This design was run with a modified .lib file in place of the original IHP SG13G2 PDK's. Gate delays, capacitances and power were changed (see the excerpt below), so these are not the results of the original IHP SG13G2. The PDK's .lef, .gds and wire RC files are unchanged.

## src/rtl/pong_pkg.sv

```systemverilog
// Shared types, constants and helpers for the ping-pong match sequencer.
package pong_pkg;

  // Match sequencer states. The numeric encoding is visible on game_state.
  typedef enum logic [2:0] {
    ST_IDLE      = 3'd0,
    ST_SERVE     = 3'd1,
    ST_PLAY      = 3'd2,
    ST_ISSUE     = 3'd3,
    ST_WAIT      = 3'd4,
    ST_SCORED    = 3'd5,
    ST_PAUSED    = 3'd6,
    ST_GAME_OVER = 3'd7
  } state_t;

  // Two-axis 16-bit vector; x sits in the upper half when flattened.
  typedef struct packed {
    logic [15:0] x;
    logic [15:0] y;
  } vec2_t;

  // Physics score flags: bit0 means the right player scored, bit1 the left.
  localparam logic [1:0] SCORE_RIGHT = 2'b01;
  localparam logic [1:0] SCORE_LEFT  = 2'b10;

  // Winner encodings.
  localparam logic [1:0] WIN_NONE  = 2'b00;
  localparam logic [1:0] WIN_LEFT  = 2'b01;
  localparam logic [1:0] WIN_RIGHT = 2'b10;

  // Centre of a field given as {width, height}; halves each axis.
  function automatic vec2_t field_centre(input logic [31:0] dims);
    vec2_t c;
    c.x = dims[31:16] >> 1;
    c.y = dims[15:0] >> 1;
    return c;
  endfunction

  // Two's complement negation of one axis.
  function automatic logic [15:0] neg16(input logic [15:0] v);
    return ~v + 16'd1;
  endfunction

  // Score increment that sticks at 15 instead of wrapping.
  function automatic logic [3:0] sat_inc4(input logic [3:0] v);
    return (v == 4'hF) ? v : v + 4'd1;
  endfunction

endpackage

```

## src/rtl/pong_match_controller_btn_edge.sv

```systemverilog
// Rising-edge detector for an already-synchronised button level.
// The pulse is registered, so it appears in the cycle after the input rises.
module pong_btn_edge (
  input  logic clk,
  input  logic rst,
  input  logic btn,
  output logic rise
);

  logic prev_q, prev_d;
  logic rise_q, rise_d;

  // Next values: remember the level, flag a low-to-high transition.
  always_comb begin
    prev_d = btn;
    rise_d = btn & ~prev_q;
  end

  // Edge detector state.
  always_ff @(posedge clk or posedge rst) begin
    if (rst) begin
      prev_q <= 1'b0;
      rise_q <= 1'b0;
    end else begin
      prev_q <= prev_d;
      rise_q <= rise_d;
    end
  end

  assign rise = rise_q;

endmodule

```

## src/rtl/pong_match_controller.sv

```systemverilog
// Match sequencer: owns ball position/velocity, requests one physics step
// per frame, and handles serve delay, pause, scoring and win detection.
module pong_match_controller
  import pong_pkg::*;
#(
  parameter int unsigned SERVE_FRAMES = 60,
  parameter int unsigned WIN_SCORE    = 7,
  parameter int unsigned PHYS_LATENCY = 1,
  parameter logic [15:0] INIT_VX      = 16'd5,
  parameter logic [15:0] INIT_VY      = 16'd5
) (
  input  logic        clk,
  input  logic        rst,
  input  logic        frame_tick,
  input  logic        start_btn,
  input  logic        pause_btn,
  input  logic [31:0] dimensions,
  input  logic [31:0] phys_pos_out,
  input  logic [31:0] phys_vel_out,
  input  logic [1:0]  phys_scored,
  output logic        phys_req,
  output logic [31:0] ball_pos,
  output logic [31:0] ball_vel,
  output logic [3:0]  score_left,
  output logic [3:0]  score_right,
  output logic [1:0]  winner,
  output logic [2:0]  game_state,
  output logic        frame_overrun
);

  localparam logic [15:0] SERVE_LOAD = 16'(SERVE_FRAMES);
  localparam logic [2:0]  WAIT_LOAD  = 3'(PHYS_LATENCY);
  localparam logic [3:0]  WIN_PTS    = 4'(WIN_SCORE);

  logic start_rise, pause_rise;

  state_t      state_q, state_d;
  vec2_t       pos_q, pos_d;
  vec2_t       vel_q, vel_d;
  vec2_t       centre;
  logic [3:0]  score_l_q, score_l_d;
  logic [3:0]  score_r_q, score_r_d;
  logic [3:0]  new_l, new_r;
  logic [1:0]  winner_q, winner_d;
  logic [1:0]  scored_q, scored_d;
  logic        phys_req_q, phys_req_d;
  logic        overrun_q, overrun_d;
  logic        serve_dir_q, serve_dir_d;   // 1 = serve toward +X
  logic        pend_q, pend_d;             // pause edge seen mid-step
  logic        pend_now;
  logic [15:0] serve_cnt_q, serve_cnt_d;
  logic [2:0]  wait_cnt_q, wait_cnt_d;
  logic        centred;

  pong_btn_edge u_start_edge (
    .clk  (clk),
    .rst  (rst),
    .btn  (start_btn),
    .rise (start_rise)
  );

  pong_btn_edge u_pause_edge (
    .clk  (clk),
    .rst  (rst),
    .btn  (pause_btn),
    .rise (pause_rise)
  );

  assign centre = field_centre(dimensions);

  // Next-state and datapath decisions for the match sequencer.
  always_comb begin
    state_d     = state_q;
    pos_d       = pos_q;
    vel_d       = vel_q;
    score_l_d   = score_l_q;
    score_r_d   = score_r_q;
    winner_d    = winner_q;
    scored_d    = scored_q;
    phys_req_d  = 1'b0;
    overrun_d   = overrun_q;
    serve_dir_d = serve_dir_q;
    pend_d      = pend_q;
    serve_cnt_d = serve_cnt_q;
    wait_cnt_d  = wait_cnt_q;
    new_l       = score_l_q;
    new_r       = score_r_q;
    // A pause edge arriving on the very cycle a step completes still counts.
    pend_now    = pend_q | pause_rise;

    unique case (state_q)
      ST_IDLE: begin
        pos_d = centre;
        vel_d = '0;
        if (start_rise) begin
          state_d     = ST_SERVE;
          serve_cnt_d = SERVE_LOAD;
        end
      end

      ST_SERVE: begin
        pos_d = centre;
        vel_d = '0;
        if (frame_tick) begin
          // A count of 0 or 1 both mean "serve on this tick".
          if (serve_cnt_q <= 16'd1) begin
            serve_cnt_d = '0;
            vel_d.x     = serve_dir_q ? INIT_VX : neg16(INIT_VX);
            vel_d.y     = INIT_VY;
            if (pend_q) begin
              state_d = ST_PAUSED;
              pend_d  = 1'b0;
            end else begin
              state_d = ST_PLAY;
            end
          end else begin
            serve_cnt_d = serve_cnt_q - 16'd1;
          end
        end
      end

      ST_PLAY: begin
        // Pause takes priority; a coincident tick is simply lost.
        if (pause_rise) begin
          state_d = ST_PAUSED;
        end else if (frame_tick) begin
          state_d    = ST_ISSUE;
          phys_req_d = 1'b1;
        end
      end

      ST_ISSUE: begin
        wait_cnt_d = WAIT_LOAD;
        state_d    = ST_WAIT;
        if (frame_tick) overrun_d = 1'b1;
        if (pause_rise) pend_d = 1'b1;
      end

      ST_WAIT: begin
        if (frame_tick) overrun_d = 1'b1;
        if (wait_cnt_q <= 3'd1) begin
          pos_d    = vec2_t'(phys_pos_out);
          vel_d    = vec2_t'(phys_vel_out);
          scored_d = phys_scored;
          if (phys_scored != 2'b00) begin
            state_d = ST_SCORED;
            pend_d  = pend_now;
          end else if (pend_now) begin
            state_d = ST_PAUSED;
            pend_d  = 1'b0;
          end else begin
            state_d = ST_PLAY;
            pend_d  = 1'b0;
          end
        end else begin
          wait_cnt_d = wait_cnt_q - 3'd1;
          if (pause_rise) pend_d = 1'b1;
        end
      end

      ST_SCORED: begin
        // Both flags together is treated as a fault: no point, same server.
        if (scored_q == SCORE_RIGHT) begin
          new_r       = sat_inc4(score_r_q);
          serve_dir_d = 1'b0;
        end else if (scored_q == SCORE_LEFT) begin
          new_l       = sat_inc4(score_l_q);
          serve_dir_d = 1'b1;
        end
        score_l_d = new_l;
        score_r_d = new_r;
        pos_d     = centre;
        vel_d     = '0;
        if (new_l == WIN_PTS) begin
          winner_d = WIN_LEFT;
          state_d  = ST_GAME_OVER;
        end else if (new_r == WIN_PTS) begin
          winner_d = WIN_RIGHT;
          state_d  = ST_GAME_OVER;
        end else begin
          state_d     = ST_SERVE;
          serve_cnt_d = SERVE_LOAD;
        end
      end

      ST_PAUSED: begin
        if (pause_rise) state_d = ST_PLAY;
      end

      ST_GAME_OVER: begin
        pos_d = centre;
        vel_d = '0;
        if (start_rise) begin
          score_l_d   = '0;
          score_r_d   = '0;
          winner_d    = WIN_NONE;
          overrun_d   = 1'b0;
          serve_dir_d = 1'b1;
          pend_d      = 1'b0;
          serve_cnt_d = SERVE_LOAD;
          state_d     = ST_SERVE;
        end
      end

      default: state_d = ST_IDLE;
    endcase
  end

  // All sequencer state and registered outputs.
  always_ff @(posedge clk or posedge rst) begin
    if (rst) begin
      state_q     <= ST_IDLE;
      pos_q       <= '0;
      vel_q       <= '0;
      score_l_q   <= '0;
      score_r_q   <= '0;
      winner_q    <= WIN_NONE;
      scored_q    <= '0;
      phys_req_q  <= 1'b0;
      overrun_q   <= 1'b0;
      serve_dir_q <= 1'b1;
      pend_q      <= 1'b0;
      serve_cnt_q <= '0;
      wait_cnt_q  <= '0;
    end else begin
      state_q     <= state_d;
      pos_q       <= pos_d;
      vel_q       <= vel_d;
      score_l_q   <= score_l_d;
      score_r_q   <= score_r_d;
      winner_q    <= winner_d;
      scored_q    <= scored_d;
      phys_req_q  <= phys_req_d;
      overrun_q   <= overrun_d;
      serve_dir_q <= serve_dir_d;
      pend_q      <= pend_d;
      serve_cnt_q <= serve_cnt_d;
      wait_cnt_q  <= wait_cnt_d;
    end
  end

  // While the ball is parked it tracks the live field centre, including
  // during reset when the registers cannot hold a data-dependent value.
  assign centred = (state_q == ST_IDLE) || (state_q == ST_SERVE) ||
                   (state_q == ST_GAME_OVER);

  assign ball_pos      = centred ? 32'(centre) : 32'(pos_q);
  assign ball_vel      = centred ? 32'd0 : 32'(vel_q);
  assign score_left    = score_l_q;
  assign score_right   = score_r_q;
  assign winner        = winner_q;
  assign game_state    = state_q;
  assign phys_req      = phys_req_q;
  assign frame_overrun = overrun_q;

endmodule

```

## config.mk

```make
export PLATFORM = ihp-sg13g2
export DESIGN_NAME = pong_match_controller
export DESIGN_NICKNAME = d
export VERILOG_FILES = /design/src/rtl/pong_pkg.sv /design/src/rtl/pong_match_controller_btn_edge.sv /design/src/rtl/pong_match_controller.sv
export SDC_FILE = /design/constraint.sdc
export NUM_CORES = 1
export LEC_CHECK = 0
export BUFFER_PORTS_ARGS = -buffer_cell sg13g2_buf_2
export CORE_MARGIN = 20
export CORE_UTILIZATION = 58
export DETAILED_ROUTE_END_ITERATION = 6
export HOLD_SLACK_MARGIN = 0.08
export LIB_FILES = /design/modified/sg13g2_stdcell_typ_1p20V_25C.lib
export PLACE_DENSITY = 0.88
export SYNTH_ARGS = -nofsm -noshare
export SYNTH_HDL_FRONTEND = slang
export SYNTH_HIERARCHICAL = 1
export SYNTH_SLANG_ARGS = --single-unit
```

## constraint.sdc

```tcl
create_clock -name clk -period 7.9 [get_ports clk]
set_clock_uncertainty 0.05 [all_clocks]
set_input_delay 1.58 -clock clk [delete_from_list [all_inputs] [get_ports clk]]
set_output_delay 1.58 -clock clk [all_outputs]
set_load 0.01 [all_outputs]
```

## ihp-sg13g2_excerpts/config.mk

```make
# From ihp-sg13g2/config.mk (excerpt)
# A value set with ?= is a default, which the design's own settings replace.
export DONT_USE_CELLS += \
sg13g2_lgcp_1 \
sg13g2_sighold \
sg13g2_slgcp_1 \
sg13g2_dfrbp_2
export IO_PLACER_V ?= Metal2
export IO_PLACER_H ?= Metal3
export MIN_ROUTING_LAYER    ?= Metal2
export MAX_ROUTING_LAYER    ?= Metal5
```

## ihp-sg13g2_excerpts/tech.lef

```lef
# From ihp-sg13g2/lef/sg13g2_tech.lef (excerpt)
LAYER Metal1
  TYPE ROUTING ;
  DIRECTION HORIZONTAL ;
  PITCH 0.42 ;
  WIDTH 0.16 ;
END Metal1
LAYER Metal2
  TYPE ROUTING ;
  DIRECTION VERTICAL ;
  PITCH 0.48 ;
  WIDTH 0.20 ;
END Metal2
LAYER Metal3
  TYPE ROUTING ;
  DIRECTION HORIZONTAL ;
  PITCH 0.42 ;
  WIDTH 0.20 ;
END Metal3
LAYER Metal4
  TYPE ROUTING ;
  DIRECTION VERTICAL ;
  PITCH 0.48 ;
  WIDTH 0.20 ;
END Metal4
LAYER Metal5
  TYPE ROUTING ;
  DIRECTION HORIZONTAL ;
  PITCH 0.42 ;
  WIDTH 0.20 ;
END Metal5
# From ihp-sg13g2/lef/sg13g2_stdcell.lef (excerpt)
SITE CoreSite
  CLASS CORE ;
  SIZE 0.48 BY 3.78 ;
END CoreSite
```

## ihp-sg13g2_excerpts/setRC.tcl

```tcl
# From ihp-sg13g2/setRC.tcl (excerpt)
# Resistance in kohm and capacitance in pF, per um of wire. Final timing uses extracted values instead.
set_layer_rc -layer Metal2 -resistance 2.53519E-03 -capacitance 1.69121E-04
set_layer_rc -layer Metal3 -resistance 1.54329E-03 -capacitance 1.82832E-04
set_layer_rc -layer Metal4 -resistance 6.31424E-04 -capacitance 1.66454E-04
set_layer_rc -layer Metal5 -resistance 6.84051E-04 -capacitance 8.57431E-05
set_wire_rc -signal -resistance 2.07259E-03 -capacitance 1.73072E-04
set_wire_rc -clock -resistance 2.48603E-03 -capacitance 1.44812E-04
```

## ihp-sg13g2_excerpts/modified/cells.lib

```liberty
/* modified .lib: these are not the original PDK's values */
/* Excerpt of the modified library that the flow read. Cells: for some kinds of gate, the type with
   the most total area after synthesis of the first run. Some cells of the worst setup path after
   synthesis of the first run are included. Some of that path's arcs have their delay table, with
   only the index points near the path's slews and loads. Of an arc's conditions, only those that
   set its delay on the path are kept. Further tables are examples, with their first few index
   points only. Everything else is left out. */
/* /design/modified/sg13g2_stdcell_typ_1p20V_25C.lib (modified) */
library (sg13g2_stdcell_typ_1p20V_25C) {
  delay_model : table_lookup;
  capacitive_load_unit (1,pf);
  leakage_power_unit : "1pW";
  time_unit : "1ns";
  voltage_unit : "1V";
  nom_voltage : 1.2;
  power_lut_template (POWER_7x7ds1) {
    variable_1 : input_transition_time;
    variable_2 : total_output_net_capacitance;
  }
  lu_table_template (TIMING_DELAY_7x7ds1) {
    variable_1 : input_net_transition;
    variable_2 : total_output_net_capacitance;
  }
  power_lut_template (passive_POWER_7x1ds1) {
    variable_1 : input_transition_time;
  }
  cell (sg13g2_a21oi_1) {
    area : 9.072;
    cell_leakage_power : 225.52;
    pin (Y) {
      direction : "output";
      function : "!((A1*A2)+B1)";
      timing () {
        related_pin : "A1";
        timing_sense : negative_unate;
        timing_type : combinational;
        cell_rise (TIMING_DELAY_7x7ds1) {
          index_1 ("0.0186, 0.0966");
          index_2 ("0.001, 0.0234, 0.039");
          values ( \
            "0.0858457, 0.327026, 0.491787", \
            "0.132945, 0.386426, 0.551963" \
          );
        }
      }
    }
    pin (A1) {
      direction : "input";
      capacitance : 0.00280295;
      rise_capacitance : 0.00277691;
      fall_capacitance : 0.00282899;
    }
    pin (A2) {
      direction : "input";
      capacitance : 0.00283603;
      rise_capacitance : 0.00287911;
      fall_capacitance : 0.00279294;
    }
    pin (B1) {
      direction : "input";
      capacitance : 0.00267681;
      rise_capacitance : 0.00274238;
      fall_capacitance : 0.00261124;
    }
  }
  cell (sg13g2_and2_1) {
    area : 9.072;
    cell_leakage_power : 154.123;
    pin (X) {
      direction : "output";
      function : "(A*B)";
      timing () {
        related_pin : "A";
        timing_sense : positive_unate;
        timing_type : combinational;
        cell_rise (TIMING_DELAY_7x7ds1) {
          index_1 ("0.0186, 0.0966, 0.174");
          index_2 ("0.001, 0.0234, 0.039");
          values ( \
            "0.0855238, 0.174256, 0.230633", \
            "0.127048, 0.217036, 0.273315", \
            "0.154298, 0.245352, 0.301922" \
          );
        }
      }
      internal_power () {
        related_pin : "B";
        rise_power (POWER_7x7ds1) {
          index_1 ("0.0186, 0.0966, 0.174");
          index_2 ("0.001, 0.0234");
          values ( \
            "0.00953554, 0.0100267", \
            "0.0092347, 0.00967434", \
            "0.00917989, 0.00954637" \
          );
        }
      }
    }
    pin (A) {
      direction : "input";
      capacitance : 0.0019832;
      rise_capacitance : 0.00198461;
      fall_capacitance : 0.00198178;
    }
    pin (B) {
      direction : "input";
      capacitance : 0.00197817;
      rise_capacitance : 0.00201981;
      fall_capacitance : 0.00193654;
    }
  }
  cell (sg13g2_buf_1) {
    area : 7.2576;
    cell_leakage_power : 113.627;
    pin (X) {
      direction : "output";
      function : "A";
      timing () {
        related_pin : "A";
        timing_sense : positive_unate;
        timing_type : combinational;
        cell_rise (TIMING_DELAY_7x7ds1) {
          index_1 ("0.0186, 0.0966, 0.174");
          index_2 ("0.001, 0.0234, 0.039, 0.0648");
          values ( \
            "0.0611321, 0.141837, 0.195436, 0.283907", \
            "0.102058, 0.18355, 0.237236, 0.325569", \
            "0.127659, 0.210058, 0.263642, 0.352123" \
          );
        }
        cell_fall (TIMING_DELAY_7x7ds1) {
          index_1 ("0.0186, 0.0966");
          index_2 ("0.001, 0.0234");
          values ( \
            "0.0648189, 0.132706", \
            "0.105142, 0.174827" \
          );
        }
      }
    }
    pin (A) {
      direction : "input";
      capacitance : 0.00226339;
      rise_capacitance : 0.00229273;
      fall_capacitance : 0.00223405;
    }
  }
  cell (sg13g2_buf_2) {
    area : 9.072;
    pin (X) {
      direction : "output";
      function : "A";
      timing () {
        related_pin : "A";
        timing_sense : positive_unate;
        timing_type : combinational;
        cell_rise (TIMING_DELAY_7x7ds1) {
          index_1 ("0.0966, 0.174, 0.3294");
          index_2 ("0.001, 0.0468");
          values ( \
            "0.115015, 0.202609", \
            "0.144812, 0.234228", \
            "0.187934, 0.282552" \
          );
        }
      }
    }
    pin (A) {
      direction : "input";
      capacitance : 0.00261926;
      rise_capacitance : 0.002663;
      fall_capacitance : 0.00257552;
    }
  }
  cell (sg13g2_dfrbpq_1) {
    area : 48.9888;
    cell_leakage_power : 980.191;
    pin (Q) {
      direction : "output";
      function : "IQ";
      timing () {
        related_pin : "CLK";
        timing_sense : non_unate;
        timing_type : rising_edge;
        cell_rise (TIMING_DELAY_7x7ds1) {
          index_1 ("0.0186, 0.0966, 0.174");
          index_2 ("0.001, 0.0234");
          values ( \
            "0.298556, 0.423172", \
            "0.370317, 0.496031", \
            "0.419344, 0.544828" \
          );
        }
      }
    }
    pin (CLK) {
      direction : "input";
      capacitance : 0.00227114;
      rise_capacitance : 0.00243487;
      fall_capacitance : 0.00208012;
      internal_power () {
        rise_power (passive_POWER_7x1ds1) {
          index_1 ("0.0186, 0.0966");
          values ( \
            "0.0134771, 0.0130058" \
          );
        }
      }
    }
    pin (D) {
      direction : "input";
      capacitance : 0.00116409;
      rise_capacitance : 0.00115581;
      fall_capacitance : 0.00117237;
    }
    pin (RESET_B) {
      direction : "input";
      capacitance : 0.00417106;
      rise_capacitance : 0.0041792;
      fall_capacitance : 0.00416427;
    }
    ff (IQ,IQN) {
      clear : "RESET_B'";
      clocked_on : "CLK";
      next_state : "D";
    }
  }
  cell (sg13g2_inv_1) {
    area : 5.4432;
    cell_leakage_power : 119.076;
    pin (Y) {
      direction : "output";
      function : "!(A)";
      timing () {
        related_pin : "A";
        timing_sense : negative_unate;
        timing_type : combinational;
        cell_rise (TIMING_DELAY_7x7ds1) {
          index_1 ("0.0186, 0.0966");
          index_2 ("0.001, 0.0234");
          values ( \
            "0.041952, 0.17319", \
            "0.0812601, 0.259853" \
          );
        }
      }
    }
    pin (A) {
      direction : "input";
      capacitance : 0.00240866;
      rise_capacitance : 0.00245213;
      fall_capacitance : 0.0023652;
    }
  }
  cell (sg13g2_mux2_1) {
    area : 18.144;
    cell_leakage_power : 428.63;
    pin (X) {
      direction : "output";
      function : "(!S*A0)+(S*A1)";
      timing () {
        related_pin : "S";
        timing_sense : negative_unate;
        timing_type : combinational;
        when : "(A0 * !A1)";
        cell_fall (TIMING_DELAY_7x7ds1) {
          index_1 ("0.0966, 0.174, 0.3294");
          index_2 ("0.001, 0.0234");
          values ( \
            "0.356023, 0.492654", \
            "0.400061, 0.536447", \
            "0.463229, 0.599809" \
          );
        }
      }
    }
    pin (A0) {
      direction : "input";
      capacitance : 0.00261372;
      rise_capacitance : 0.00265363;
      fall_capacitance : 0.0025738;
    }
    pin (A1) {
      direction : "input";
      capacitance : 0.00271153;
      rise_capacitance : 0.00275129;
      fall_capacitance : 0.00267178;
    }
    pin (S) {
      direction : "input";
      capacitance : 0.00474729;
      rise_capacitance : 0.00479079;
      fall_capacitance : 0.00470379;
    }
  }
  cell (sg13g2_nand2_1) {
    area : 7.2576;
    cell_leakage_power : 111.306;
    pin (Y) {
      direction : "output";
      function : "!(A*B)";
    }
    pin (A) {
      direction : "input";
      capacitance : 0.0026262;
      rise_capacitance : 0.00266415;
      fall_capacitance : 0.00258824;
    }
    pin (B) {
      direction : "input";
      capacitance : 0.00271009;
      rise_capacitance : 0.00281739;
      fall_capacitance : 0.00260278;
    }
  }
  cell (sg13g2_nand2b_1) {
    area : 9.072;
    pin (Y) {
      direction : "output";
      function : "!(!A_N*B)";
      timing () {
        related_pin : "B";
        timing_sense : negative_unate;
        timing_type : combinational;
        cell_rise (TIMING_DELAY_7x7ds1) {
          index_1 ("0.0186, 0.0966, 0.174");
          index_2 ("0.001, 0.0234");
          values ( \
            "0.0374041, 0.129397", \
            "0.0748451, 0.191374", \
            "0.0946277, 0.240925" \
          );
        }
      }
    }
    pin (A_N) {
      direction : "input";
      capacitance : 0.00204038;
      rise_capacitance : 0.00206761;
      fall_capacitance : 0.00201316;
    }
    pin (B) {
      direction : "input";
      capacitance : 0.00275309;
      rise_capacitance : 0.00286078;
      fall_capacitance : 0.00264541;
    }
  }
  cell (sg13g2_nor2_1) {
    area : 7.2576;
    cell_leakage_power : 145.116;
    pin (Y) {
      direction : "output";
      function : "!(A+B)";
      timing () {
        related_pin : "A";
        timing_sense : negative_unate;
        timing_type : combinational;
        cell_rise (TIMING_DELAY_7x7ds1) {
          index_1 ("0.0186, 0.0966, 0.174");
          index_2 ("0.001, 0.0234");
          values ( \
            "0.0822179, 0.338917", \
            "0.128597, 0.399918", \
            "0.153797, 0.453144" \
          );
        }
      }
    }
    pin (A) {
      direction : "input";
      capacitance : 0.00294946;
      rise_capacitance : 0.00292181;
      fall_capacitance : 0.0029771;
    }
    pin (B) {
      direction : "input";
      capacitance : 0.00283149;
      rise_capacitance : 0.00290299;
      fall_capacitance : 0.00275998;
    }
  }
  cell (sg13g2_o21ai_1) {
    area : 9.072;
    cell_leakage_power : 229.218;
    pin (Y) {
      direction : "output";
      function : "!((A1+A2)*B1)";
      timing () {
        related_pin : "A1";
        timing_sense : negative_unate;
        timing_type : combinational;
        cell_rise (TIMING_DELAY_7x7ds1) {
          index_1 ("0.0186, 0.0966");
          index_2 ("0.001, 0.0234, 0.039");
          values ( \
            "0.0775361, 0.259407, 0.383941", \
            "0.110604, 0.296997, 0.42186" \
          );
        }
      }
      internal_power () {
        related_pin : "B1";
        rise_power (POWER_7x7ds1) {
          index_1 ("0.0186, 0.0966");
          index_2 ("0.001, 0.0234, 0.039");
          values ( \
            "0.00155353, 0.00202463, 0.00201764", \
            "0.00141284, 0.00180812, 0.00184387" \
          );
        }
      }
    }
    pin (A1) {
      direction : "input";
      capacitance : 0.00310183;
      rise_capacitance : 0.00318705;
      fall_capacitance : 0.00301661;
    }
    pin (A2) {
      direction : "input";
      capacitance : 0.00307335;
      rise_capacitance : 0.00324534;
      fall_capacitance : 0.00290137;
    }
    pin (B1) {
      direction : "input";
      capacitance : 0.00295286;
      rise_capacitance : 0.00303565;
      fall_capacitance : 0.00287007;
    }
  }
  cell (sg13g2_or2_1) {
    area : 9.072;
    cell_leakage_power : 112.597;
    pin (X) {
      direction : "output";
      function : "(A+B)";
      timing () {
        related_pin : "A";
        timing_sense : positive_unate;
        timing_type : combinational;
        cell_rise (TIMING_DELAY_7x7ds1) {
          index_1 ("0.0186, 0.0966, 0.174");
          index_2 ("0.001, 0.0234, 0.039");
          values ( \
            "0.114988, 0.249576, 0.338179", \
            "0.190802, 0.326457, 0.415169", \
            "0.239694, 0.377123, 0.46575" \
          );
        }
      }
    }
    pin (A) {
      direction : "input";
      capacitance : 0.0021725;
      rise_capacitance : 0.00216418;
      fall_capacitance : 0.00218081;
    }
    pin (B) {
      direction : "input";
      capacitance : 0.00202147;
      rise_capacitance : 0.00206708;
      fall_capacitance : 0.00197584;
    }
  }
  cell (sg13g2_xor2_1) {
    area : 14.5152;
    cell_leakage_power : 173.728;
    pin (X) {
      direction : "output";
      function : "(A^B)";
      timing () {
        related_pin : "A";
        timing_sense : non_unate;
        timing_type : combinational;
        cell_rise (TIMING_DELAY_7x7ds1) {
          index_1 ("0.0186, 0.0966, 0.174");
          index_2 ("0.001, 0.0234, 0.039");
          values ( \
            "0.0869148, 0.282187, 0.415929", \
            "0.129263, 0.331175, 0.465352", \
            "0.155178, 0.372412, 0.507713" \
          );
        }
      }
    }
    pin (A) {
      direction : "input";
      capacitance : 0.00540055;
      rise_capacitance : 0.00546483;
      fall_capacitance : 0.00533627;
    }
    pin (B) {
      direction : "input";
      capacitance : 0.00482747;
      rise_capacitance : 0.00490376;
      fall_capacitance : 0.00475118;
    }
  }
}
```

The following results are with the modified .lib, not the original.
Cells and area after synthesis of the first run, for the excerpt's cell types:

Cells by type
* dfrbpq_1: number 106, area of all instances 5192.8 um^2
* o21ai_1: number 78, area of all instances 707.6 um^2
* and2_1: number 76, area of all instances 689.5 um^2
* a21oi_1: number 67, area of all instances 607.8 um^2
* mux2_1: number 32, area of all instances 580.6 um^2
* nand2_1: number 69, area of all instances 500.8 um^2
* buf_1: number 48, area of all instances 348.4 um^2
* inv_1: number 35, area of all instances 190.5 um^2
* nor2_1: number 19, area of all instances 137.9 um^2
* nand2b_1: number 6, area of all instances 54.4 um^2
* buf_2: number 5, area of all instances 45.4 um^2
* xor2_1: number 2, area of all instances 29.0 um^2
* or2_1: number 3, area of all instances 27.2 um^2
* types not in the excerpt (19): number 119, area of all instances 1419.7 um^2
* total: number 665, area of all instances 10531.6 um^2

Slew, load and delay along the worst setup path after synthesis of the first run:

No wires, ideal clock.

* path type: reg-to-output
* clock arrival at the launching flip-flop: 0.0000 ns

Arc by arc
* dfrbpq_1: arc CLK to Q, transitions rise to rise, input transition 0.0000 ns, fanout 2, load capacitance 0.0127 pF, cell delay 0.3462 ns, output arrival 0.3462 ns
* buf_2: arc A to X, transitions rise to rise, input transition 0.1183 ns, fanout 7, load capacitance 0.0180 pF, cell delay 0.1561 ns, output arrival 0.5023 ns
* buf_1: arc A to X, transitions rise to rise, input transition 0.0632 ns, fanout 10, load capacitance 0.0256 pF, cell delay 0.1733 ns, output arrival 0.6756 ns
* nand3_1: arc B to Y, transitions rise to fall, input transition 0.1387 ns, fanout 1, load capacitance 0.0022 pF, cell delay 0.1387 ns, output arrival 0.8143 ns
* buf_1: arc A to X, transitions fall to fall, input transition 0.0962 ns, fanout 5, load capacitance 0.0123 pF, cell delay 0.1402 ns, output arrival 0.9546 ns
* nand2b_1: arc B to Y, transitions fall to rise, input transition 0.0604 ns, fanout 1, load capacitance 0.0023 pF, cell delay 0.0635 ns, output arrival 1.0181 ns
* buf_1: arc A to X, transitions rise to rise, input transition 0.0466 ns, fanout 6, load capacitance 0.0238 pF, cell delay 0.1580 ns, output arrival 1.1761 ns
* buf_1: arc A to X, transitions rise to rise, input transition 0.1294 ns, fanout 10, load capacitance 0.0479 pF, cell delay 0.2789 ns, output arrival 1.4550 ns
* mux2_1: arc S to X, transitions rise to fall, input transition 0.2495 ns, fanout 1, load capacitance 0.0100 pF, cell delay 0.4856 ns, output arrival 1.9406 ns

* arrival time: 1.9406 ns
* required time: 6.2700 ns
* slack: 4.3294 ns

The following results are with the modified .lib, not the original.
==> flow_metrics.env, run 1 <==
export IMPL_status="finished, violations left"
export IMPL_violations="max-fanout violations"
export IMPL_root_buffer="buf_4"
export IMPL_dpl_instance_area_um2=12300
export IMPL_grt_max_degree=17
export IMPL_min_period_ns=4.48
export IMPL_synth_area_mux_share=0.0551
export IMPL_cts_buffers=17
export IMPL_final_area_um2=12700
export IMPL_worstSetupEndpointType="primary output"
export IMPL_drv_fanout=1
export IMPL_syn_to_final_growth_pct=20.5
export IMPL_total_power_mw=2.17
export IMPL_rows=34
export IMPL_vdd_drop_max_mv=2.46
export IMPL_wl_um=23900
export IMPL_n_antenna_cell=0
export IMPL_fmax_mhz=223
export IMPL_final_util=0.735
export IMPL_drc=0
export IMPL_multi_input_area_um2=4720
export IMPL_port_buffer_count=179
export IMPL_cts_tree="done"
export IMPL_setup_ws_ns=3.42
export IMPL_crit_type="reg -> out"
export IMPL_yosys_warnings=5
export IMPL_drt_pre_antenna_iters=5
export IMPL_vias=5560
export IMPL_yosys_cell_types_count=32
export IMPL_post_drt_wl_per_cell_um=27.0
export IMPL_synth_area_leaders="dfrbpq_1, o21ai_1, and2_1, a21oi_1, mux2_1"
export IMPL_pin_count=182
export IMPL_worstSetupStartpointType="flop"
export IMPL_setup_tns_ns=0
export IMPL_holdWs_ns=0.453
export IMPL_grt_pass1_vias=5413
export IMPL_synth_net_count=768
export IMPL_viasPerCell=6.28
export IMPL_instances_no_fill=886
export IMPL_syn_avg_cell_area_um2=15.8
export IMPL_finalCritPeriodShare=0.567
export IMPL_fillCellCount=755
export IMPL_ys_seq_area_frac=0.493
export IMPL_hold_viol=0
export IMPL_synthTopCellsByCount="dfrbpq_1, o21ai_1, and2_1, nand2_1, a21oi_1"
export IMPL_worst_pin_slew_ns=0.871
export IMPL_cap_violations=0
export IMPL_gp_congestion=0.591
export IMPL_clock_sinks=106
export IMPL_clockBufferDepth=2
export IMPL_grt_pass1_wl_um=36400
export IMPL_grt_overflow=0
export IMPL_initial_utilization=0.610
export IMPL_synth_most_common_cell="dfrbpq_1"
export IMPL_cpMostUsedCell="buf_1"
export IMPL_syn_area_um2=10500
export IMPL_synth_comb_area_leader="simple AND/OR/NAND/NOR gates"
export IMPL_worstHoldPathType="reg -> reg"
export IMPL_postCtsResizedCells=0
export IMPL_core_area_um2=17300
export IMPL_nWellTaps=0
export IMPL_die_w_um=175
export IMPL_synthCells=665
export IMPL_drive_gt1_frac=0.243
export IMPL_synth_simple_area_share=0.204
export IMPL_die_area_um2=30500
export IMPL_antenna_found_initial=0
export IMPL_ff_latch_area_um2=5190
export IMPL_cts_htree_levels=4
export IMPL_relSlewSlack=0.653
export IMPL_synth_xor_area_share=0.00276
export IMPL_holdBufCountCts=0
export IMPL_max_stage_delay_ns=0.47
export IMPL_pre_cts_ws_ns=3.88
export IMPL_dp_hpwl_um=19600
export IMPL_required_ns=6.27
export IMPL_path_max_fanout=8
export IMPL_ant_nets=0
export IMPL_setup_viol=0
export IMPL_drt_iter0_drc=295
export IMPL_post_place_cells=863
export IMPL_clock_latency_ns=0.43
export IMPL_powerDensity_nw_per_um2=171
export IMPL_nets=985
export IMPL_path_cells="nand3_1 > nand2b_1 > buf_1 > buf_1 > mux2_1 > buf_2"
export IMPL_arrival_ns=2.85
export IMPL_synth_top_area_frac=0.493
export IMPL_leakage_nw=558
export IMPL_path_clk_slew_ns=0.05
export IMPL_grt_use_total=0.102
export IMPL_ys_ff_latch=106
export IMPL_rsz0062_at_grt="false"
export IMPL_critPathSlowestCell="mux2_1"
export IMPL_synth_area_leader_cell="dfrbpq_1"
export IMPL_postCtsSetupBuffers=0
export IMPL_synth_compound_area_frac=0.187
export IMPL_maxSlewViolCount=0
export IMPL_dieHeight_um=175
export IMPL_synth_ff_type="dfrbpq_1"
metal layers:
| metal | global-route usage | routed length [um] | up-vias |
|---|---|---|---|
| Metal2 | 0.273 | 13000 | 2578 |
| Metal5 | 0 | 0 | - |
| Metal4 | 0 | 877 | 0 |
| Metal3 | 0.151 | 10000 | 182 |
| Metal1 | - | - | 2800 |
area by class of cell:
type | instances | area share
Timing Repair Buffer | 252 | 0.170
Sequential cell | 106 | 0.409
Inverter | 36 | 0.0156
Clock buffer | 17 | 0.0309
Clock inverter | 6 | 0.00257
Multi-Input combinational cell | 469 | 0.372
final timing paths:
| check | from | end | slack, ns | cells past startpoint |
|---|---|---|---|---|
| worst max-delay path | game_state[2] | ball_pos[16] | 3.42 | 6 |
| worst min-delay path | u_pause_edge/prev_q | u_pause_edge/rise | 0.45 | 1 |
| worst max register to register | game_state[2] | vel_q[8] | 3.90 | 7 |
| worst min register to register | u_pause_edge/prev_q | u_pause_edge/rise | 0.45 | 1 |
| max in group asynchronous | rst | vel_q[19] | 4.64 | 7 |
| min in group asynchronous | rst | u_pause_edge/prev_q | 1.52 | 2 |
cell usage in the layout (no fill, tap or decap), types with 4 or more instances in the layout:
cell | synthesis | final
a21o_1 | 14 | 14
buf_1 | 48 | 73
nor3_1 | 7 | 7
a221oi_1 | 4 | 4
a21oi_1 | 67 | 67
a22oi_1 | 25 | 25
nand4_1 | 4 | 4
inv_1 | 35 | 41
and3_1 | 11 | 11
mux2_1 | 32 | 32
nor2_1 | 19 | 19
nor4_1 | 6 | 6
buf_8 | 1 | 16
nand3_1 | 10 | 10
nand2_1 | 69 | 69
a21oi_2 | 10 | 10
nand2b_1 | 6 | 6
o21ai_1 | 78 | 78
buf_2 | 5 | 179
and2_1 | 76 | 76
nor2b_1 | 12 | 12
dfrbpq_1 | 106 | 106
nor4_2 | 4 | 4
cell families after synthesis:
family                    count (synthesis)
AOI/OAI and AO/OA                       198
xor gates and xnor gates                  2
buffers and inverters                    90
DFF                                     106
muxes                                    32
and+or+nand+nor                         237
registers in the layout (all words and copies together) (netlist names):
signal / cells
pend_q: 1
u_start_edge/rise: 1
u_pause_edge/rise: 1
u_pause_edge/prev_q: 1
pos_q: 32
vel_q: 32
winner: 2
score_right: 4
u_start_edge/prev_q: 1
frame_overrun: 1
serve_cnt_q: 16
score_left: 4
phys_req: 1
serve_dir_q: 1
wait_cnt_q: 3
game_state: 3
scored_q: 2
where the power goes:
group	internal, mW	switching, mW	total (mW)
clock	0.138	0.116	0.255
combinational	0.304	0.392	0.696
sequential	1.15	0.0631	1.22
total	1.59	0.571	2.17
critical path: cells and delay by family (launching register included):
kind                   cells  cell delay [ns]
buffers and inverters      3             0.77
and+or+nand+nor            2             0.71
muxes                      1             0.47
DFF                        1             0.46
Power figures use the tool's default switching activity.
==> run 2: changes to the inputs <==
CORE_UTILIZATION = 48   (was 58)
PLACE_DENSITY = 0.78   (was 0.88)
clock period = 3.7 ns   (was 7.9 ns; I/O delays follow)
The following results are with the modified .lib, not the original.
==> run 2 against run 1 <==
The run still ends with max-fanout violations unresolved. Non-clock buffer count grew 5. Register-to-register slack lost 3.2 ns. Die area up 16%. Cell count up 0.56%. Via count decreased by 2.5%. Global-route usage fell by 1.0 points. Critical path type unchanged. Worst hold slack lost 0.020 ns.
==> flow_metrics.env, run 2 (synthesized netlist as in run 1, its figures left out) <==
export IMPL_holdBufCountCts=0
export IMPL_worstSetupStartpointType="flop"
export IMPL_min_period_ns=3.37
export IMPL_gp_congestion=0.646
export IMPL_antenna_found_initial=0
export IMPL_critPathSlowestCell="dfrbpq_1"
export IMPL_path_max_fanout=8
export IMPL_pwr_share_clk=0.177
export IMPL_post_drt_wl_per_cell_um=27.3
export IMPL_status="finished, violations left"
export IMPL_final_common_cell="buf_2"
export IMPL_fmax_mhz=297
export IMPL_cts_tree="done"
export IMPL_worstHoldPathType="reg -> reg"
export IMPL_drive_gt1_frac=0.251
export IMPL_required_ns=2.91
export IMPL_ant_nets=0
export IMPL_pin_count=182
export IMPL_initial_utilization=0.496
export IMPL_intPower_mw=3.72
export IMPL_vdd_drop_max_mv=4.21
export IMPL_p_comb_frac=0.301
export IMPL_path_buf_inv=2
export IMPL_dieHeight_um=188
export IMPL_wl_um=24300
export IMPL_worstSetupEndpointType="primary output"
export IMPL_path_cells="nand3_1 > nor2b_2 > buf_1 > mux2_1 > buf_2"
export IMPL_die_area_um2=35400
export IMPL_grt_pass1_wl_um=37900
export IMPL_wl_metal2_um=12800
export IMPL_grt_use_total=0.0920
export IMPL_cts_buffers=17
export IMPL_final_cell_mix="buf_2, dfrbpq_1, o21ai_1"
export IMPL_drt_iter0_drc=397
export IMPL_dp_hpwl_um=19800
export IMPL_core_area_um2=21200
export IMPL_clockBufferDepth=2
export IMPL_holdWs_ns=0.434
export IMPL_leakage_nw=869
export IMPL_nWellTaps=0
export IMPL_total_power_mw=5.00
export IMPL_cts_htree_levels=4
export IMPL_postCtsSetupBuffers=0
export IMPL_grt_pass1_vias=5656
export IMPL_vias=5423
export IMPL_violations="max-fanout violations"
export IMPL_p_sw_frac=0.256
export IMPL_nets=990
export IMPL_setup_tns_ns=0
export IMPL_die_w_um=188
export IMPL_path_clk_slew_ns=0.04
export IMPL_grt_overflow=0
export IMPL_final_area_um2=13100
export IMPL_p_seq_frac=0.522
export IMPL_cp_top_family="simple AND/OR/NAND/NOR gates"
export IMPL_maxSlewViolCount=0
export IMPL_setup_viol=0
export IMPL_port_buffer_count=179
export IMPL_grt_max_degree=17
export IMPL_dpl_instance_area_um2=12400
export IMPL_arrival_ns=2.58
export IMPL_drt_pre_antenna_iters=4
export IMPL_rsz0062_at_grt="false"
export IMPL_pre_cts_ws_ns=0.599
export IMPL_hold_viol=0
export IMPL_powerDensity_nw_per_um2=380
export IMPL_crit_type="reg -> out"
export IMPL_reg_top3="pos_q (32), vel_q (32), serve_cnt_q (16)"
export IMPL_worst_pin_slew_ns=0.673
export IMPL_root_buffer="buf_8"
export IMPL_wl_metal4_um=678
export IMPL_post_place_cells=868
export IMPL_drc=0
export IMPL_p_switching_mw=1.28
export IMPL_top_layer="Metal4"
export IMPL_cap_violations=0
export IMPL_syn_to_final_growth_pct=24.8
export IMPL_relSlewSlack=0.731
export IMPL_rows=38
export IMPL_viasPerCell=6.09
export IMPL_final_util=0.619
export IMPL_clock_latency_ns=0.38
export IMPL_instances_no_fill=891
export IMPL_n_antenna_cell=0
export IMPL_setup_ws_ns=0.329
export IMPL_wl_metal3_um=10900
export IMPL_drv_fanout=1
export IMPL_finalCritPeriodShare=0.911
export IMPL_clock_sinks=106
export IMPL_max_stage_delay_ns=0.51
run 2: cell types whose count changed in the layout (fill, tap and decap cells not counted):
cell      before  now
buf_1         73   72
nand2b_1       6    5
nor2b_1       12   11
nand2b_2       0    1
inv_1         41   40
inv_2          1    2
nor2b_2        2    3
buf_2        179  182
buf_16         0   16
buf_8         16    3
run 2: final timing paths:
kind / start / endpoint / slack, ns / depth (start not counted)
hold / removal: u_pause_edge/prev_q / u_pause_edge/rise / 0.43 / 1
setup / recovery: game_state[1] / ball_pos[25] / 0.33 / 5
setup reg to reg: game_state[2] / serve_cnt_q[12] / 0.66 / 9
min in group asynchronous: rst / u_pause_edge/prev_q / 0.75 / 2
max in group asynchronous: rst / vel_q[29] / 1.81 / 5
hold reg to reg: u_pause_edge/prev_q / u_pause_edge/rise / 0.43 / 1
run 2: power by group through the flow:
stage,registers [mW],clock network [mW],logic (mW)
2_1_floorplan,2.58,0,0.985
3_3_place_gp,2.61,0,1.45
3_5_place_dp,2.63,0,1.50
4_1_cts,2.60,0.901,1.51
5_1_grt,2.63,0.941,1.66
6_report,2.61,0.887,1.50
run 2: repair_timing:
action,CTS,global route
gates resized for setup,0,2
endpoints found under the hold margin,0,0
endpoints found under the setup margin,0,9
run 2: cell type report:
type / count / area (um2)
Fill cell: 1092 / 8090
Sequential cell: 106 / 5190
Multi-Input combinational cell: 469 / 4730
Timing Repair Buffer: 257 / 2240
Clock buffer: 17 / 749
Inverter: 36 / 200
Clock inverter: 6 / 32.7
run 2: worst register-to-register path, stage by stage, from the launching register on:
cell and delay, ns:
dfrbpq_1 0.50, buf_1 0.25, nand3b_1 0.32, nor3_2 0.43, a221oi_1 0.35, buf_1 0.23, buf_1 0.19, buf_1 0.17
o21ai_1 0.07, a21o_1 0.25
run 2: layer usage:
metal / up-vias / global-route usage
Metal5: - / 0
Metal4: 0 / 0.00126
Metal3: 112 / 0.146
Metal2: 2501 / 0.230
Metal1: 2810 / -
==> run 3: changes to the inputs <==
ABC_AREA = 1   (was default)
CORE_UTILIZATION = 49   (was 48)
PLACE_DENSITY = 0.79   (was 0.78)
The following results are with the modified .lib, not the original.
==> run 3 against run 2 <==
The run still ends with max-fanout violations unresolved. Design area rose by 2.7%. Die area up 1.8%. Worst hold slack gained 0.026 ns. Register-to-register slack worse by 0.14 ns. Wire length decreased by 5.5%.
==> flow_metrics.env, run 3 <==
export IMPL_clock_sinks=106
export IMPL_hold_viol=0
export IMPL_wl_metal4_um=546
export IMPL_final_area_um2=13500
export IMPL_wl_metal3_um=10400
export IMPL_synth_ff_type="dfrbpq_1"
export IMPL_arrival_ns=2.70
export IMPL_grt_overflow=0
export IMPL_setup_tns_ns=0
export IMPL_setup_ws_ns=0.214
export IMPL_die_area_um2=36000
export IMPL_final_common_cell="buf_2"
export IMPL_setup_viol=0
export IMPL_cap_violations=0
export IMPL_leakage_nw=857
export IMPL_grt_pass1_wl_um=35100
export IMPL_core_area_um2=21400
export IMPL_grt_use_total=0.0838
export IMPL_min_period_ns=3.49
export IMPL_syn_avg_cell_area_um2=14.1
export IMPL_drt_pre_antenna_iters=4
export IMPL_clock_latency_ns=0.37
export IMPL_synth_area_leader_cell="dfrbpq_1"
export IMPL_drc=0
export IMPL_powerDensity_nw_per_um2=438
export IMPL_syn_to_final_growth_pct=22.7
export IMPL_ys_seq_area_frac=0.472
export IMPL_instances_no_fill=1014
export IMPL_cts_tree="done"
export IMPL_reg_top3="pos_q (32), vel_q (32), serve_cnt_q (16)"
export IMPL_vias=5373
export IMPL_finalCritPeriodShare=0.942
export IMPL_nets=1113
export IMPL_nWellTaps=0
export IMPL_syn_area_um2=11000
export IMPL_maxSlewViolCount=0
export IMPL_synth_most_common_cell="o21ai_1"
export IMPL_grt_pass1_vias=5434
export IMPL_crit_type="reg -> out"
export IMPL_pre_cts_ws_ns=0.533
export IMPL_ys_ff_latch=106
export IMPL_worstSetupStartpointType="flop"
export IMPL_cts_htree_levels=4
export IMPL_cts_buffers=17
export IMPL_post_drt_wl_per_cell_um=22.7
export IMPL_vdd_drop_max_mv=8.27
export IMPL_wl_um=23000
export IMPL_synthTopCellsByCount="o21ai_1, nand2_1, inv_1, dfrbpq_1, nand2b_1"
export IMPL_cpMostUsedCell="buf_2"
export IMPL_drive_gt1_frac=0.253
export IMPL_synthCells=779
export IMPL_viasPerCell=5.30
export IMPL_worstSetupEndpointType="primary output"
export IMPL_die_w_um=190
export IMPL_status="finished, violations left"
export IMPL_dp_hpwl_um=18700
export IMPL_clockBufferDepth=2
export IMPL_synth_area_leaders="dfrbpq_1, o21ai_1, nand2_1, inv_1, mux2_1"
export IMPL_synth_net_count=882
export IMPL_yosys_cell_types_count=30
export IMPL_ant_nets=0
export IMPL_worst_pin_slew_ns=0.497
export IMPL_dpl_instance_area_um2=12700
export IMPL_rows=38
export IMPL_root_buffer="buf_8"
export IMPL_pin_count=182
export IMPL_n_antenna_cell=0
export IMPL_violations="max-fanout violations"
export IMPL_path_max_fanout=8
export IMPL_post_place_cells=989
export IMPL_critPathSlowestCell="dfrbpq_1"
export IMPL_worstHoldPathType="reg -> reg"
export IMPL_initial_utilization=0.513
export IMPL_path_clk_slew_ns=0.04
export IMPL_fmax_mhz=287
export IMPL_path_cells="inv_4 > nor2_2 > a21oi_2 > nand2_2 > buf_2 > buf_1 > mux2_1 > buf_2"
export IMPL_final_cell_mix="buf_2, o21ai_1, nand2_1"
export IMPL_yosys_warnings=5
export IMPL_gp_congestion=0.584
export IMPL_port_buffer_count=179
export IMPL_max_stage_delay_ns=0.55
export IMPL_relSlewSlack=0.802
export IMPL_dieHeight_um=190
export IMPL_wl_metal2_um=12000
export IMPL_drt_iter0_drc=255
export IMPL_antenna_found_initial=0
export IMPL_holdWs_ns=0.460
export IMPL_synth_top_area_frac=0.472
export IMPL_grt_max_degree=17
export IMPL_drv_fanout=1
export IMPL_required_ns=2.91
==> run 3: cell types whose count changed in the layout (fill, tap and decap cells not counted), moves of 10 or more <==
cell      previous run  this run
nand2_1             69       156
inv_1               40       123
o21ai_1             78       161
and2_1              76         5
a21oi_1             67         3
nand2b_1             5        45
a22oi_1             25         0
nand2_2              0        21
inv_2                2        13
a21o_1              14         4
and3_1              11         1
nor2_2               0        10
==> run 3: routing by layer <==
layer   GRT usage  share of wire
Metal5          0              0
Metal2      0.204           0.52
Metal3      0.137           0.45
Metal4    0.00124          0.024
==> run 3: timing repair <==
| action | in CTS | in global routing |
|---|---|---|
| gates resized for setup | 0 | 1 |
| hold buffers | 0 | 0 |
| setup endpoints to repair | 0 | 34 |
| setup buffers | 0 | 2 |
==> run 3: report_power, final <==
group          total, mW  internal [mW]  switching, mW
Combinational       2.24          0.971           1.27
Clock              0.880          0.579          0.301
Sequential          2.79           2.63          0.161
Total               5.91           4.18           1.73
==> run 3: final timing paths <==
path	startpoint	to	slack [ns]	cells after the start
worst max-delay path	game_state[1]	ball_pos[18]	0.21	8
worst max register to register	game_state[1]	pos_q[12]	0.52	12
max in group asynchronous	rst	vel_q[19]	1.82	5
worst min register to register	u_pause_edge/prev_q	u_pause_edge/rise	0.46	1
worst min-delay path	u_pause_edge/prev_q	u_pause_edge/rise	0.46	1
min in group asynchronous	rst	u_start_edge/prev_q	0.76	2
==> run 3: layout make-up <==
cell class                      instances  area [um2]
Multi-Input combinational cell        498        4530
Timing Repair Buffer                  249        2160
Inverter                              138         833
Fill cell                            1125        7940
Clock buffer                           17         749
Sequential cell                       106        5190
Clock inverter                          6        32.7
==> run 3: logic make-up (layout without fill, tap and decap cells) <==
kind of cell / count (synthesis) / count (layout) / share of synthesized area
and+or+nand+nor: 301 / 301 / 0.225
muxes: 24 / 24 / 0.0396
buffers and inverters: 175 / 410 / 0.117
xor gates and xnor gates: 4 / 4 / 0.00528
DFF: 106 / 106 / 0.472
AOI/OAI and AO/OA: 169 / 169 / 0.141
==> run 3: worst max-delay path, delay by kind of cell (launching register included) <==
family / cells / cell delay (ns)
multiplexers: 1 / 0.47
AO/OA/AOI/OAI: 1 / 0.16
AND/OR/NAND/NOR: 2 / 0.37
buffers and inverters: 4 / 0.77
flip-flops: 1 / 0.55
==> run 3: per-stage QoR <==
stage / total power [mW] / utilization
CTS: 5.94 / 0.629
floorplan: 4.40 / -
detailed placement: 5.05 / 0.592
global placement: 5.00 / 0.592
finish: 5.91 / 0.630
global route: 6.28 / 0.630
